===== src/rtl/node_pkg.sv =====
// Shared definitions for node_reducer: selector codes, FSM states and selector normalisation.
package node_pkg;

  localparam logic [7:0] SEL_UPDATE       = 8'd0;
  localparam logic [7:0] SEL_LOOKUP_SCAN  = 8'd1;
  localparam logic [7:0] SEL_LOOKUP_FINAL = 8'd2;
  localparam logic [7:0] SEL_ENCODE       = 8'd3;
  localparam logic [7:0] SEL_DELETE       = 8'd4;
  localparam logic [7:0] SEL_CONGRUE_UP   = 8'd5;
  localparam logic [7:0] SEL_CONGRUE_DOWN = 8'd6;
  localparam logic [7:0] SEL_MARK_AVAIL   = 8'd7;

  typedef enum logic [1:0] {
    StIdle = 2'd0,
    StFold = 2'd1,
    StDone = 2'd2
  } state_e;

  // Undefined opcodes fold exactly like an update.
  function automatic logic [7:0] norm_sel(input logic [7:0] sel);
    return (sel > SEL_MARK_AVAIL) ? SEL_UPDATE : sel;
  endfunction

endpackage


===== src/rtl/node_reducer_if.sv =====
// Request/result bundle between a fold requester (master) and node_reducer (slave).
interface node_reducer_if #(
   parameter int unsigned N_CELLS = 8,
   parameter int unsigned DATA_W  = 8
);
   logic                        start;
   logic [7:0]                  selector;
   logic [N_CELLS*DATA_W-1:0]   cell_value;
   logic [N_CELLS*DATA_W-1:0]   cell_context;
   logic [N_CELLS-1:0]          cell_bool;
   logic [N_CELLS-1:0]          cell_done;
   logic                        busy;
   logic                        done;
   logic [DATA_W-1:0]           result_value;
   logic [DATA_W-1:0]           result_context;
   logic                        result_bool;
   logic                        result_opdone;

   modport master (
      output start, selector, cell_value, cell_context, cell_bool, cell_done,
      input  busy, done, result_value, result_context, result_bool, result_opdone
   );

   modport slave (
      input  start, selector, cell_value, cell_context, cell_bool, cell_done,
      output busy, done, result_value, result_context, result_bool, result_opdone
   );
endinterface


===== src/rtl/node_combine_unit.sv =====
// Pairwise fold rule: chooses left or right (value, context) and ORs the match flags.
module node_combine_unit
   import node_pkg::*;
#(
   parameter int unsigned DATA_W = 8
) (
   input  logic [7:0]        sel_i,
   input  logic [DATA_W-1:0] left_val_i,
   input  logic [DATA_W-1:0] left_ctx_i,
   input  logic              left_bool_i,
   input  logic [DATA_W-1:0] right_val_i,
   input  logic [DATA_W-1:0] right_ctx_i,
   input  logic              right_bool_i,
   output logic [DATA_W-1:0] out_val_o,
   output logic [DATA_W-1:0] out_ctx_o,
   output logic              out_bool_o
);
   logic both_true;
   logic pick_left;

   assign both_true = left_bool_i & right_bool_i;

   // Strict compares: equal contexts fall through to the right operand.
   always_comb begin
      pick_left = left_bool_i;
      if (both_true && (sel_i == SEL_LOOKUP_SCAN)) begin
         pick_left = (left_ctx_i > right_ctx_i);
      end else if (both_true && (sel_i == SEL_CONGRUE_UP)) begin
         pick_left = (left_ctx_i < right_ctx_i);
      end
   end

   assign out_val_o  = pick_left ? left_val_i : right_val_i;
   assign out_ctx_o  = pick_left ? left_ctx_i : right_ctx_i;
   assign out_bool_o = left_bool_i | right_bool_i;
endmodule


===== src/rtl/node_reducer.sv =====
// Sequential fold of N_CELLS cell results into one winner.
// Optional feature: define NODE_REDUCER_EARLY_EXIT_EN to stop folding once a match is held.
module node_reducer
   import node_pkg::*;
#(
   parameter int unsigned N_CELLS = 8,
   parameter int unsigned DATA_W  = 8
) (
   input  logic          clk,
   input  logic          reset,
   node_reducer_if.slave bus
);
   localparam int unsigned IdxW = (N_CELLS > 2) ? $clog2(N_CELLS) : 1;

   state_e              state_q;
   logic [IdxW-1:0]     idx_q;
   logic [7:0]          sel_q;
   logic [DATA_W-1:0]   val_q [N_CELLS];
   logic [DATA_W-1:0]   ctx_q [N_CELLS];
   logic [N_CELLS-1:0]  bool_q;
   logic [N_CELLS-1:0]  cdone_q;
   logic [DATA_W-1:0]   acc_val_q;
   logic [DATA_W-1:0]   acc_ctx_q;
   logic                acc_bool_q;
   logic                busy_q;
   logic                done_q;
   logic [DATA_W-1:0]   res_val_q;
   logic [DATA_W-1:0]   res_ctx_q;
   logic                res_bool_q;
   logic                res_opdone_q;

   logic [DATA_W-1:0]   cmb_val;
   logic [DATA_W-1:0]   cmb_ctx;
   logic                cmb_bool;
   logic                last_idx;
   logic                early_exit;

   node_combine_unit #(
      .DATA_W (DATA_W)
   ) u_combine (
      .sel_i        (sel_q),
      .left_val_i   (acc_val_q),
      .left_ctx_i   (acc_ctx_q),
      .left_bool_i  (acc_bool_q),
      .right_val_i  (val_q[idx_q]),
      .right_ctx_i  (ctx_q[idx_q]),
      .right_bool_i (bool_q[idx_q]),
      .out_val_o    (cmb_val),
      .out_ctx_o    (cmb_ctx),
      .out_bool_o   (cmb_bool)
   );

   assign last_idx = (idx_q == IdxW'(N_CELLS - 1));

`ifdef NODE_REDUCER_EARLY_EXIT_EN
   assign early_exit = cmb_bool && (sel_q != SEL_LOOKUP_SCAN) && (sel_q != SEL_CONGRUE_UP);
`else
   assign early_exit = 1'b0;
`endif

   always_ff @(posedge clk) begin
      if (reset) begin
         state_q      <= StIdle;
         idx_q        <= '0;
         sel_q        <= '0;
         bool_q       <= '0;
         cdone_q      <= '0;
         acc_val_q    <= '0;
         acc_ctx_q    <= '0;
         acc_bool_q   <= 1'b0;
         busy_q       <= 1'b0;
         done_q       <= 1'b0;
         res_val_q    <= '0;
         res_ctx_q    <= '0;
         res_bool_q   <= 1'b0;
         res_opdone_q <= 1'b0;
         for (int i = 0; i < N_CELLS; i++) begin
            val_q[i] <= '0;
            ctx_q[i] <= '0;
         end
      end else begin
         done_q <= 1'b0;
         unique case (state_q)
            StIdle: begin
               if (bus.start) begin
                  for (int i = 0; i < N_CELLS; i++) begin
                     val_q[i] <= bus.cell_value[i*DATA_W +: DATA_W];
                     ctx_q[i] <= bus.cell_context[i*DATA_W +: DATA_W];
                  end
                  bool_q     <= bus.cell_bool;
                  cdone_q    <= bus.cell_done;
                  sel_q      <= norm_sel(bus.selector);
                  acc_val_q  <= bus.cell_value[0 +: DATA_W];
                  acc_ctx_q  <= bus.cell_context[0 +: DATA_W];
                  acc_bool_q <= bus.cell_bool[0];
                  idx_q      <= IdxW'(1);
                  busy_q     <= 1'b1;
                  state_q    <= StFold;
               end
            end
            StFold: begin
               acc_val_q  <= cmb_val;
               acc_ctx_q  <= cmb_ctx;
               acc_bool_q <= cmb_bool;
               idx_q      <= idx_q + IdxW'(1);
               if (last_idx || early_exit) begin
                  // Flags come from the whole buffer, so an early exit cannot skew them.
                  res_val_q    <= cmb_val;
                  res_ctx_q    <= cmb_ctx;
                  res_bool_q   <= |bool_q;
                  res_opdone_q <= &cdone_q;
                  done_q       <= 1'b1;
                  state_q      <= StDone;
               end
            end
            StDone: begin
               busy_q  <= 1'b0;
               state_q <= StIdle;
            end
            default: begin
               busy_q  <= 1'b0;
               state_q <= StIdle;
            end
         endcase
      end
   end

   assign bus.busy           = busy_q;
   assign bus.done           = done_q;
   assign bus.result_value   = res_val_q;
   assign bus.result_context = res_ctx_q;
   assign bus.result_bool    = res_bool_q;
   assign bus.result_opdone  = res_opdone_q;
endmodule


===== src/flat_wrapper.sv =====
// flat-port wrapper written by rule: the top's interface ports become plain ports
module node_reducer_flat import node_pkg::*;
#(
   parameter int unsigned N_CELLS = 8,
   parameter int unsigned DATA_W  = 8
)
  (clk, reset, bus_start, bus_selector, bus_cell_value, bus_cell_context, bus_cell_bool, bus_cell_done, bus_busy, bus_done, bus_result_value, bus_result_context, bus_result_bool, bus_result_opdone);
  node_reducer_if #(.N_CELLS(N_CELLS), .DATA_W(DATA_W)) bus_i ();
  input  logic clk;
  input  logic reset;
  input wire logic [$bits(bus_i.start)-1:0] bus_start;
  input wire logic [$bits(bus_i.selector)-1:0] bus_selector;
  input wire logic [$bits(bus_i.cell_value)-1:0] bus_cell_value;
  input wire logic [$bits(bus_i.cell_context)-1:0] bus_cell_context;
  input wire logic [$bits(bus_i.cell_bool)-1:0] bus_cell_bool;
  input wire logic [$bits(bus_i.cell_done)-1:0] bus_cell_done;
  output wire logic [$bits(bus_i.busy)-1:0] bus_busy;
  output wire logic [$bits(bus_i.done)-1:0] bus_done;
  output wire logic [$bits(bus_i.result_value)-1:0] bus_result_value;
  output wire logic [$bits(bus_i.result_context)-1:0] bus_result_context;
  output wire logic [$bits(bus_i.result_bool)-1:0] bus_result_bool;
  output wire logic [$bits(bus_i.result_opdone)-1:0] bus_result_opdone;
  assign bus_i.start = bus_start;
  assign bus_i.selector = bus_selector;
  assign bus_i.cell_value = bus_cell_value;
  assign bus_i.cell_context = bus_cell_context;
  assign bus_i.cell_bool = bus_cell_bool;
  assign bus_i.cell_done = bus_cell_done;
  assign bus_busy = bus_i.busy;
  assign bus_done = bus_i.done;
  assign bus_result_value = bus_i.result_value;
  assign bus_result_context = bus_i.result_context;
  assign bus_result_bool = bus_i.result_bool;
  assign bus_result_opdone = bus_i.result_opdone;
  node_reducer #(.N_CELLS(N_CELLS), .DATA_W(DATA_W)) u_core (.clk(clk), .reset(reset), .bus(bus_i));
endmodule

===== config.mk =====
export PLATFORM = asap7
export DESIGN_NAME = node_reducer_flat
export DESIGN_NICKNAME = d
export VERILOG_FILES = /design/src/rtl/node_pkg.sv /design/src/rtl/node_reducer_if.sv /design/src/rtl/node_combine_unit.sv /design/src/rtl/node_reducer.sv /design/src/flat_wrapper.sv
export SDC_FILE = /design/constraint.sdc
export NUM_CORES = 1
export LEC_CHECK = 0
export BUFFER_PORTS_ARGS = -buffer_cell BUFx2_ASAP7_75t_R
export CORE_MARGIN = 1.5
export CORE_UTILIZATION = 35
export CORNER = TC
export CTS_CLUSTER_SIZE = 10
export DETAILED_ROUTE_END_ITERATION = 12
export PLACE_DENSITY = 0.65
export SLEW_MARGIN = 10
export SYNTH_ARGS = -nofsm -noshare
export SYNTH_HDL_FRONTEND = slang
export SYNTH_SLANG_ARGS = --single-unit

===== constraint.sdc =====
# times in ps, capacitances in fF
create_clock -name clk -period 550 [get_ports clk]
set_input_delay 55 -clock clk [delete_from_list [all_inputs] [get_ports clk]]
set_output_delay 55 -clock clk [all_outputs]
set_load 3 [all_outputs]

# Word level (Yosys, flattened, before mapping)

Memories as Yosys holds them, arrays and structs flattened. A register that Yosys moved wholly into a read port is not among the register bits.
Index checks and enable logic that the tools add are counted.

Register bits after elaboration: 66
Bits in writable memories: 128
Bits of input ports: 155
Output and inout port bits: 20
Logic and storage cells: 105
Memories: 2

Memory list:

| memory       | depth | width | rd ports | clocked after Yosys merged registers in | write ports | RTL line           | RTL |
|---|---|---|---|---|---|---|---|
| u_core.ctx_q | 8     | 8     | 1        | 1                                       | 8           | node_reducer.sv:19 | `logic [DATA_W-1:0] ctx_q [N_CELLS];` |
| u_core.val_q | 8     | 8     | 1        | 1                                       | 8           | node_reducer.sv:18 | `logic [DATA_W-1:0] val_q [N_CELLS];` |

$add $sub $neg: 1
Magnitude comparators: 4
Equal/unequal tests: 6
Multiplexer cells: 47
Bitwise gates (word level): 19
Reduce and logical (&&, ||, !) cells: 12

Operators with widths:

| kind                  | number |
|---|---|
| $mux W8               | 21 |
| $pmux W8 S2           | 2 |
| $or A1 B1 Y1          | 17 |
| $mux W3               | 5 |
| $mux W1               | 12 |
| $reduce_and A2 Y1     | 5 |
| $eq A8 B1 Y1 const B  | 1 |
| $eq A8 B3 Y1 const B  | 1 |
| $gt A8 B3 Y1 const B  | 1 |
| $gt A8 B8 Y1          | 1 |
| $lt A8 B8 Y1          | 1 |
| $reduce_and A8 Y1     | 1 |
| $reduce_or A8 Y1      | 1 |
| $pmux W3 S2           | 1 |
| $lt A3 B4 Y1 const B  | 1 |
| $mux W2               | 2 |
| $pmux W1 S2           | 2 |
| $pmux W2 S2           | 1 |
| $add A3 B1 Y3 const B | 1 |
| $bmux W1 S3           | 1 |
| $eq A3 B3 Y1 const B  | 1 |
| $eq A2 B1 Y1 const B  | 1 |
| $logic_and A1 B1 Y1   | 2 |
| $logic_not A2 Y1      | 1 |
| other kinds (6)       | 6 |

# Longest topological paths before layout

Gate-level depths: netlist (run 1).

Depth in word-level cells: 8
Mapped depth: 13

# By module

A second synthesis (run 1) with hierarchy kept.

Cell total of the unflattened synthesis: 967
Area, all modules: 128.596 µm²

Modules (own cells, without submodules):

| module            | instances | cells each | area each (µm²) | sequential area each (µm²) |
|---|---|---|---|---|
| node_reducer      | 1         | 892        | 120.810         | 55.987 |
| node_combine_unit | 1         | 75         | 7.786           | 0.000 |

# Least setup slack after synthesis (run 1)

Ideal clock, no wire load.

Path type: reg-to-reg
Start point: register with a tool-made name
End point: register u_core.acc_val_q[4]
Setup time: 20.1 ps
Data arrival time: 428.6 ps
Required time: 529.9 ps
Setup slack: 101.3 ps
Cell stages (with the launch flop): 13
Path through: DFFHQNx1 -> BUFx6f -> BUFx3 -> OA211x2 -> OR4x1 -> XNOR2x1 -> OR4x1 -> OA21x2 -> AO221x1 -> BUFx6f -> BUFx6f -> NAND3x1 -> AND3x2

RTL lines:

| element              | RTL line            | RTL |
|---|---|---|
| to (signal assigned) | node_reducer.sv:93  | `acc_val_q <= bus.cell_value[0 +: DATA_W];` |
| to (signal assigned) | node_reducer.sv:102 | `acc_val_q <= cmb_val;` |
| to (decl)            | node_reducer.sv:22  | `logic [DATA_W-1:0] acc_val_q;` |

==> flow_metrics.tcl, run 1 <==
set metrics [dict create \
    synth-seq-area-share_pct 40.16 \
    path_max_fanout 56 \
    syn_to_final_growth_pct 19.58 \
    vias 10630 \
    maxCapViolCount 0 \
    cts_buffers 17 \
    firstDrtPassIters 4 \
    first_global_vias 9616 \
    period_share_pct 91.37 \
    post_synth_most_frequent_cells "192 x DFFHQNx1, 192 x NAND2x1, 179 x OA211x2" \
    yosysWarnings 1 \
    initial_utilization_pct 35.49 \
    fmax_mhz 1990 \
    io_pins 175 \
    critPathLaunchType "flip-flop" \
    ir_drop_mv 2.826 \
    total_leakage_power_nw 140.3 \
    drtAntennaViolNets 0 \
    worstPathArrival_ps 576 \
    drc 0 \
    cts_tree "built" \
    critPathCaptureType "flip-flop" \
    drive_gt1_share_pct 50.30 \
    drt-initial-drc-count 329 \
    slew_headroom_pct 32.30 \
    status "finished, final reports clean" \
    path_clk_slew_ps 19 \
    clk_latency_ps 89 \
    htreeDepth 4 \
    synthCells 1068 \
    worstMarginPinSlew_ps 216.7 \
    async_reset_ff_share_pct 0 \
    die_width_um 22.96 \
    post_dp_cell_area_um2 150.6 \
    grtUsageTotal_pct 7.772 \
    slowest_stage "DFFHQNx2" \
    cts_root_buf "BUFx4" \
    coreArea_um2 392.7 \
    crit_required_ps 623 \
    cpLargestDelayFamily "simple AND/OR/NAND/NOR gates" \
    slew_viol_final 0 \
    finalCriticalPeriod_ps 502.5 \
    avgSynthCellArea_um2 0.1305 \
    synth.area.top_cells "DFFHQNx1 40%, OA211x2 15%, NAND2x1 12%" \
    finalClockSkew_ps 6.844 \
    cp_num_buf_inv 2 \
    grt_max_degree 107 \
    numPortBuffers 174 \
    die_y_um 22.96 \
    rsz0062_at_grt "no" \
    hpwlAfterDp_um 2486 \
    crit_type "flip-flop to flip-flop" \
    hp-start "bus_cell_value[6]" \
    place.gp.congestion 0.5398 \
    routed_wl_um 3474 \
    cpMostUsedCell "BUFx6f" \
    finalHoldViolations 0 \
    yosysTopAreaCell "DFFHQNx1" \
    tns_ps 0 \
    finalSetupViolCount 0 \
    max-clock-path-buffers 2 \
    synth_nets 1223 \
    wire_per_inst_um 2.338 \
    path_cells "BUFx6f -> NAND2x1 -> OA211x2 -> OR3x1 -> AND3x1 -> AO211x2 -> OR4x1 -> OA21x2 -> AO221x2 -> BUFx6f -> NAND3x1 -> AND3x2" \
    syn-cell-area_um2 139.4 \
    clkSinkCount 192 \
    post-place-ws_ps 57.72 \
    fin_ws_ps 47.48 \
    postCtsSetupBuffers 0 \
    ys_ff_latch 192 \
    avgViaCountPerCell 7.154 \
    die_area_um2 527.0 \
    nNetsFinal 1483 \
    row_count 73 \
    antennaDiodeCount 0 \
    hold_class "input port to flip-flop" \
    p_per_area_mw_per_mm2 6401 \
    final_cell_area_um2 166.7 \
    grt_pass1_wl_um 5253 \
    yosysUniqueCellTypes 36 \
    grt_overflow 0 \
    synth_flop_cell "DFFHQNx1" \
    max_stage_delay_ps 63 \
    synth_top_area_share_pct 40.16 \
]
==> cells by family (layout without fill, tap and decap cells) <==
| kind of cell | count (synthesis) | count (layout) | share of synthesized area, % |
|---|---|---|---|
| buf+inv | 201 | 473 | 8.817 |
| fa+ha+maj | 3 | 3 | 0.2824 |
| compound gates | 301 | 301 | 26.06 |
| flops | 192 | 192 | 40.16 |
| simple gates | 364 | 364 | 23.86 |
| xor+xnor | 7 | 7 | 0.8158 |
==> registers in the layout, indices dropped and copies added, names as in the netlist, named ones only <==
signal and count:
u_core.acc_bool_q 1, u_core.acc_ctx_q 8, u_core.acc_val_q 8, u_core.bool_q 8, u_core.bus.busy 1, u_core.bus.done 1, u_core.bus.result_bool 1, u_core.bus.result_context 8
u_core.bus.result_opdone 1, u_core.bus.result_value 8, u_core.cdone_q 8, u_core.ctx_q 64, u_core.idx_q 3, u_core.sel_q 3, u_core.state_q 2, u_core.val_q 64
==> cell usage in the layout (no fill, tap or decap), drive strengths merged, types with 19 or more instances in the layout <==
cell | Yosys | layout
AND2 | 20 | 20
AND3 | 21 | 21
AO221 | 25 | 25
BUF | 96 | 363
DFFHQN | 192 | 192
INV | 105 | 110
NAND2 | 192 | 192
OA211 | 179 | 179
OAI22 | 19 | 19
OR2 | 64 | 64
OR3 | 32 | 32
==> worst paths after layout <==
kind / endpoint / slack (ps) / depth (start not counted)
hold reg to reg: u_core.bus.result_bool / 55 / 1
setup / recovery: u_core.acc_val_q[5] / 47 / 12
hold / removal: u_core.val_q[0][6] / 4 / 2
setup reg to reg: u_core.acc_val_q[5] / 47 / 12
==> where the power goes <==
part | switching, mW | leakage, nW | internal [mW] | total, mW
registers | 0.0304 | 43.4 | 0.453 | 0.484
clock network | 0.154 | 7.71 | 0.185 | 0.338
logic | 0.110 | 89.2 | 0.134 | 0.245
==> through the flow <==
stage	hold slack, ps	cells	utilization [%]	power (mW)
floorplan	50.76	1068	-	0.6875
global placement	57.46	1307	38.34	0.7218
detailed placement	56.22	1307	38.34	0.7229
CTS	0.05988	1477	42.28	1.071
global route	0.1673	1486	42.44	1.097
finish	4.441	1486	42.44	1.067
==> layer usage <==
layer  track usage, %  vias to the layer above  wire [µm]
M3              13.85                      555       1541
M7                  0                        -          0
M6                  0                        0          0
M2              19.20                     5730       1500
M4              2.051                      115        259
M1                  -                     4231          -
M5              3.124                        0        172
==> repair_timing <==
action / 4_1_cts / 5_1_grt
setup endpoints to repair: 0 / 0
hold endpoints to repair: 140 / 9
gates resized for setup: 0 / 0
hold buffers: 139 / 9
==> final cells by class <==
cell class / count / area [µm²]
Multi-Input combinational cell: 675 / 71.14
Tap cell: 146 / 4.257
Timing Repair Buffer: 337 / 25.25
Sequential cell: 192 / 56.02
Fill cell: 1916 / 226.0
Inverter: 105 / 4.695
Clock buffer: 26 / 4.870
Clock inverter: 5 / 0.4666
Note: power is estimated with default switching activity, not from simulation.
==> run 2: changes to the inputs <==
ABC_AREA = 1   (was default)
BUFFER_PORTS_ARGS = -buffer_cell BUFx3_ASAP7_75t_R   (was -buffer_cell BUFx2_ASAP7_75t_R)
==> run 2 against run 1 <==
Effect of this change: first-iteration DRC count down 39%; final cell count is 15% higher; critical endpoint is now u_core.acc_val_q[3]; die area increased by 1.8%; sequential power fell by 3%; clock power up 4%; synthesized area rose by 2.1%; worst hold slack gained 2.0 ps; count of clock-buffer cells in the layout fell by 4; design area up 11%; register-to-register slack lost 9 ps; worst setup slack got worse by 9.5 ps.
==> flow_metrics.tcl, run 2 <==
set metrics [dict create \
    coreArea_um2 402.4 \
    slew_viol_final 0 \
    nNetsFinal 1708 \
    cp_num_buf_inv 2 \
    row_count 74 \
    post_dp_cell_area_um2 157.2 \
    ys_ff_latch 192 \
    slew_headroom_pct 44.82 \
    combinationalPowerShare_pct 25.4 \
    drtAntennaViolNets 0 \
    synth-seq-area-share_pct 39.35 \
    status "finished, final reports clean" \
    cts_root_buf "BUFx4" \
    yosysWarnings 1 \
    p_per_area_mw_per_mm2 5956 \
    hpwlAfterDp_um 2708 \
    cts_resized 0 \
    post_synth_most_frequent_cells "223 x INVx1, 192 x DFFHQNx1, 145 x AO22x1" \
    max_stage_delay_ps 75 \
    ir_drop_mv 2.484 \
    crit_required_ps 621 \
    syn-cell-area_um2 142.3 \
    finalHoldViolations 0 \
    cts_tree "built" \
    grt_overflow 0 \
    routed_wl_um 3745 \
    dp_cells 1387 \
    crit-reg2reg-capture "u_core.acc_val_q[3]" \
    power.switching_uw 337.9 \
    rrSetupSlack_ps 38 \
    firstDrtPassIters 4 \
    grt_max_degree 86 \
    cp_num_cells 15 \
    total_leakage_power_nw 159.2 \
    synth_nets 1276 \
    yosysUniqueCellTypes 35 \
    reg_top3 "u_core.ctx_q (64), u_core.val_q (64)" \
    synth.area.top_cells "DFFHQNx1 39%, AO22x1 13%, OAI21x1 7.0%" \
    die_y_um 23.16 \
    grt_pass1_wl_um 5646 \
    synthCells 1121 \
    initial_utilization_pct 35.36 \
    drt-initial-drc-count 200 \
    synth_top_area_share_pct 39.35 \
    htreeDepth 4 \
    worstMarginPinSlew_ps 176.6 \
    grtUsageTotal_pct 8.396 \
    finalCriticalPeriod_ps 512.0 \
    synth_flop_cell "DFFHQNx1" \
    fmax_mhz 1953 \
    postCtsSetupBuffers 0 \
    finalSetupViolCount 0 \
    worstPathArrival_ps 583 \
    hp-start "bus_cell_value[7]" \
    final.fill_count 1960 \
    avgViaCountPerCell 6.676 \
    clkSinkCount 192 \
    period_share_pct 93.09 \
    async_reset_ff_share_pct 0 \
    drc 0 \
    vias 11440 \
    antennaDiodeCount 0 \
    wire_per_inst_um 2.185 \
    finalClockSkew_ps 7.573 \
    final_common_cell "BUFx2" \
    whs_path_depth 3 \
    final_cell_area_um2 184.6 \
    switching_share_pct 30.73 \
    die_area_um2 536.5 \
    maxCapViolCount 0 \
    intPower_uw 761.5 \
    avgSynthCellArea_um2 0.1269 \
    worstRegToRegCells 15 \
    p_clk_share_pct 31.8 \
    crit_type "flip-flop to flip-flop" \
    drive_gt1_share_pct 37.74 \
    hold_end "u_core.val_q[0][7]" \
    cpLargestDelayFamily "simple AND/OR/NAND/NOR gates" \
    clk_latency_ps 91 \
    place.gp.congestion 0.5715 \
    path_max_fanout 52 \
    seq_power_share_pct 42.8 \
    path_cells "INVx5 -> NOR2x1 -> OAI21x1 -> AOI21x1 -> OAI21x1 -> INVx1 -> NOR2x1 -> NAND2x1 -> NOR2x1 -> AOI21x1 -> NOR2x1 -> OAI21x1 -> NAND2x1 -> OAI21x1 -> AOI21x1" \
    final_cell_mix "296 x BUFx2, 223 x INVx1, 190 x DFFHQNx1" \
    rsz0062_at_grt "no" \
    io_pins 175 \
    path_clk_slew_ps 19 \
    stdcell_count 1714 \
    max-clock-path-buffers 2 \
    yosysTopAreaCell "DFFHQNx1" \
    die_width_um 23.16 \
    critPathLaunchType "flip-flop" \
    slowest_stage "DFFHQNx2" \
    numPortBuffers 174 \
    syn_to_final_growth_pct 29.76 \
    cts_buffers 17 \
    hold_class "input port to flip-flop" \
    synth.most_common_cell "INVx1" \
    utilization_pct 45.88 \
    postCtsHoldBufs 285 \
    critPathCaptureType "flip-flop" \
    first_global_vias 10840 \
    tns_ps 0 \
]
## run 2: changes by cell type after synthesis, moves of 36 or more
| cell | before | now |
|---|---|---|
| OAI21x1 | 12 | 86 |
| OR2x2 | 64 | 0 |
| OA211x2 | 179 | 4 |
| AOI21x1 | 10 | 61 |
| NOR2x1 | 10 | 82 |
| NAND2x1 | 192 | 87 |
| INVx1 | 103 | 223 |
| AO21x1 | 15 | 51 |
| AO22x1 | 0 | 145 |
## run 2: worst max path at each step
stage,from,endpoint,slack [ps]
3_3_place_gp,flip-flop,u_core.acc_val_q[0],68
6_report,flip-flop,u_core.acc_val_q[3],38
5_1_grt,flip-flop,u_core.acc_ctx_q[4],24
2_1_floorplan,flip-flop,u_core.acc_ctx_q[7],160
3_5_place_dp,flip-flop,u_core.acc_val_q[3],63
4_1_cts,flip-flop,u_core.acc_ctx_q[4],57
## run 2: layout make-up
class,count,area (µm²),share of cell area [%]
clock buffers,22,4.491,2.432
clock inverters,10,1.473,0.7976
well taps,148,4.316,2.338
inverters,227,10.05,5.441
flip-flops and latches,192,56.02,30.34
repair buffers,487,38.59,20.90
multi-input cells,628,69.69,37.75
## run 2: layer usage
layer  wire length, µm  global-route usage, %
M7                   0                      0
M4                 246                  2.021
M6                   0                      0
M3                1840                  17.29
M2                1499                  18.61
M5                 158                  2.902
## run 2: cell families after synthesis
family,Yosys count,synth area share (%)
AO/OA/AOI/OAI,418,34.98
XOR/XNOR,2,0.2254
buffers and inverters,301,11.67
flip-flops,192,39.35
AND/OR/NAND/NOR,208,13.77
## run 2: worst reg2reg max path: cells and delay by family (launching register included)
| kind | cells | stage delay, ps |
|---|---|---|
| AO/OA/AOI/OAI | 7 | 148 |
| flip-flops | 1 | 75 |
| AND/OR/NAND/NOR | 6 | 208 |
| buffers and inverters | 2 | 64 |
## run 2: power by group through the flow
| stage | Sequential [mW] | Clock (mW) | Combinational [mW] |
|---|---|---|---|
| floorplan | 0.481 | 0 | 0.203 |
| global placement | 0.486 | 0 | 0.241 |
| detailed placement | 0.486 | 0 | 0.243 |
| CTS | 0.471 | 0.353 | 0.277 |
| global route | 0.472 | 0.365 | 0.293 |
| finish | 0.471 | 0.350 | 0.279 |
## run 2: metrics by stage
step                setup WS, ps  hold slack, ps  power, mW
floorplan                  159.7           51.47     0.6841
global placement           67.79           57.57     0.7274
detailed placement         62.94           55.98     0.7289
CTS                        57.03          0.1846      1.101
global route               24.47          0.2801      1.130
finish                     37.99           6.415      1.100
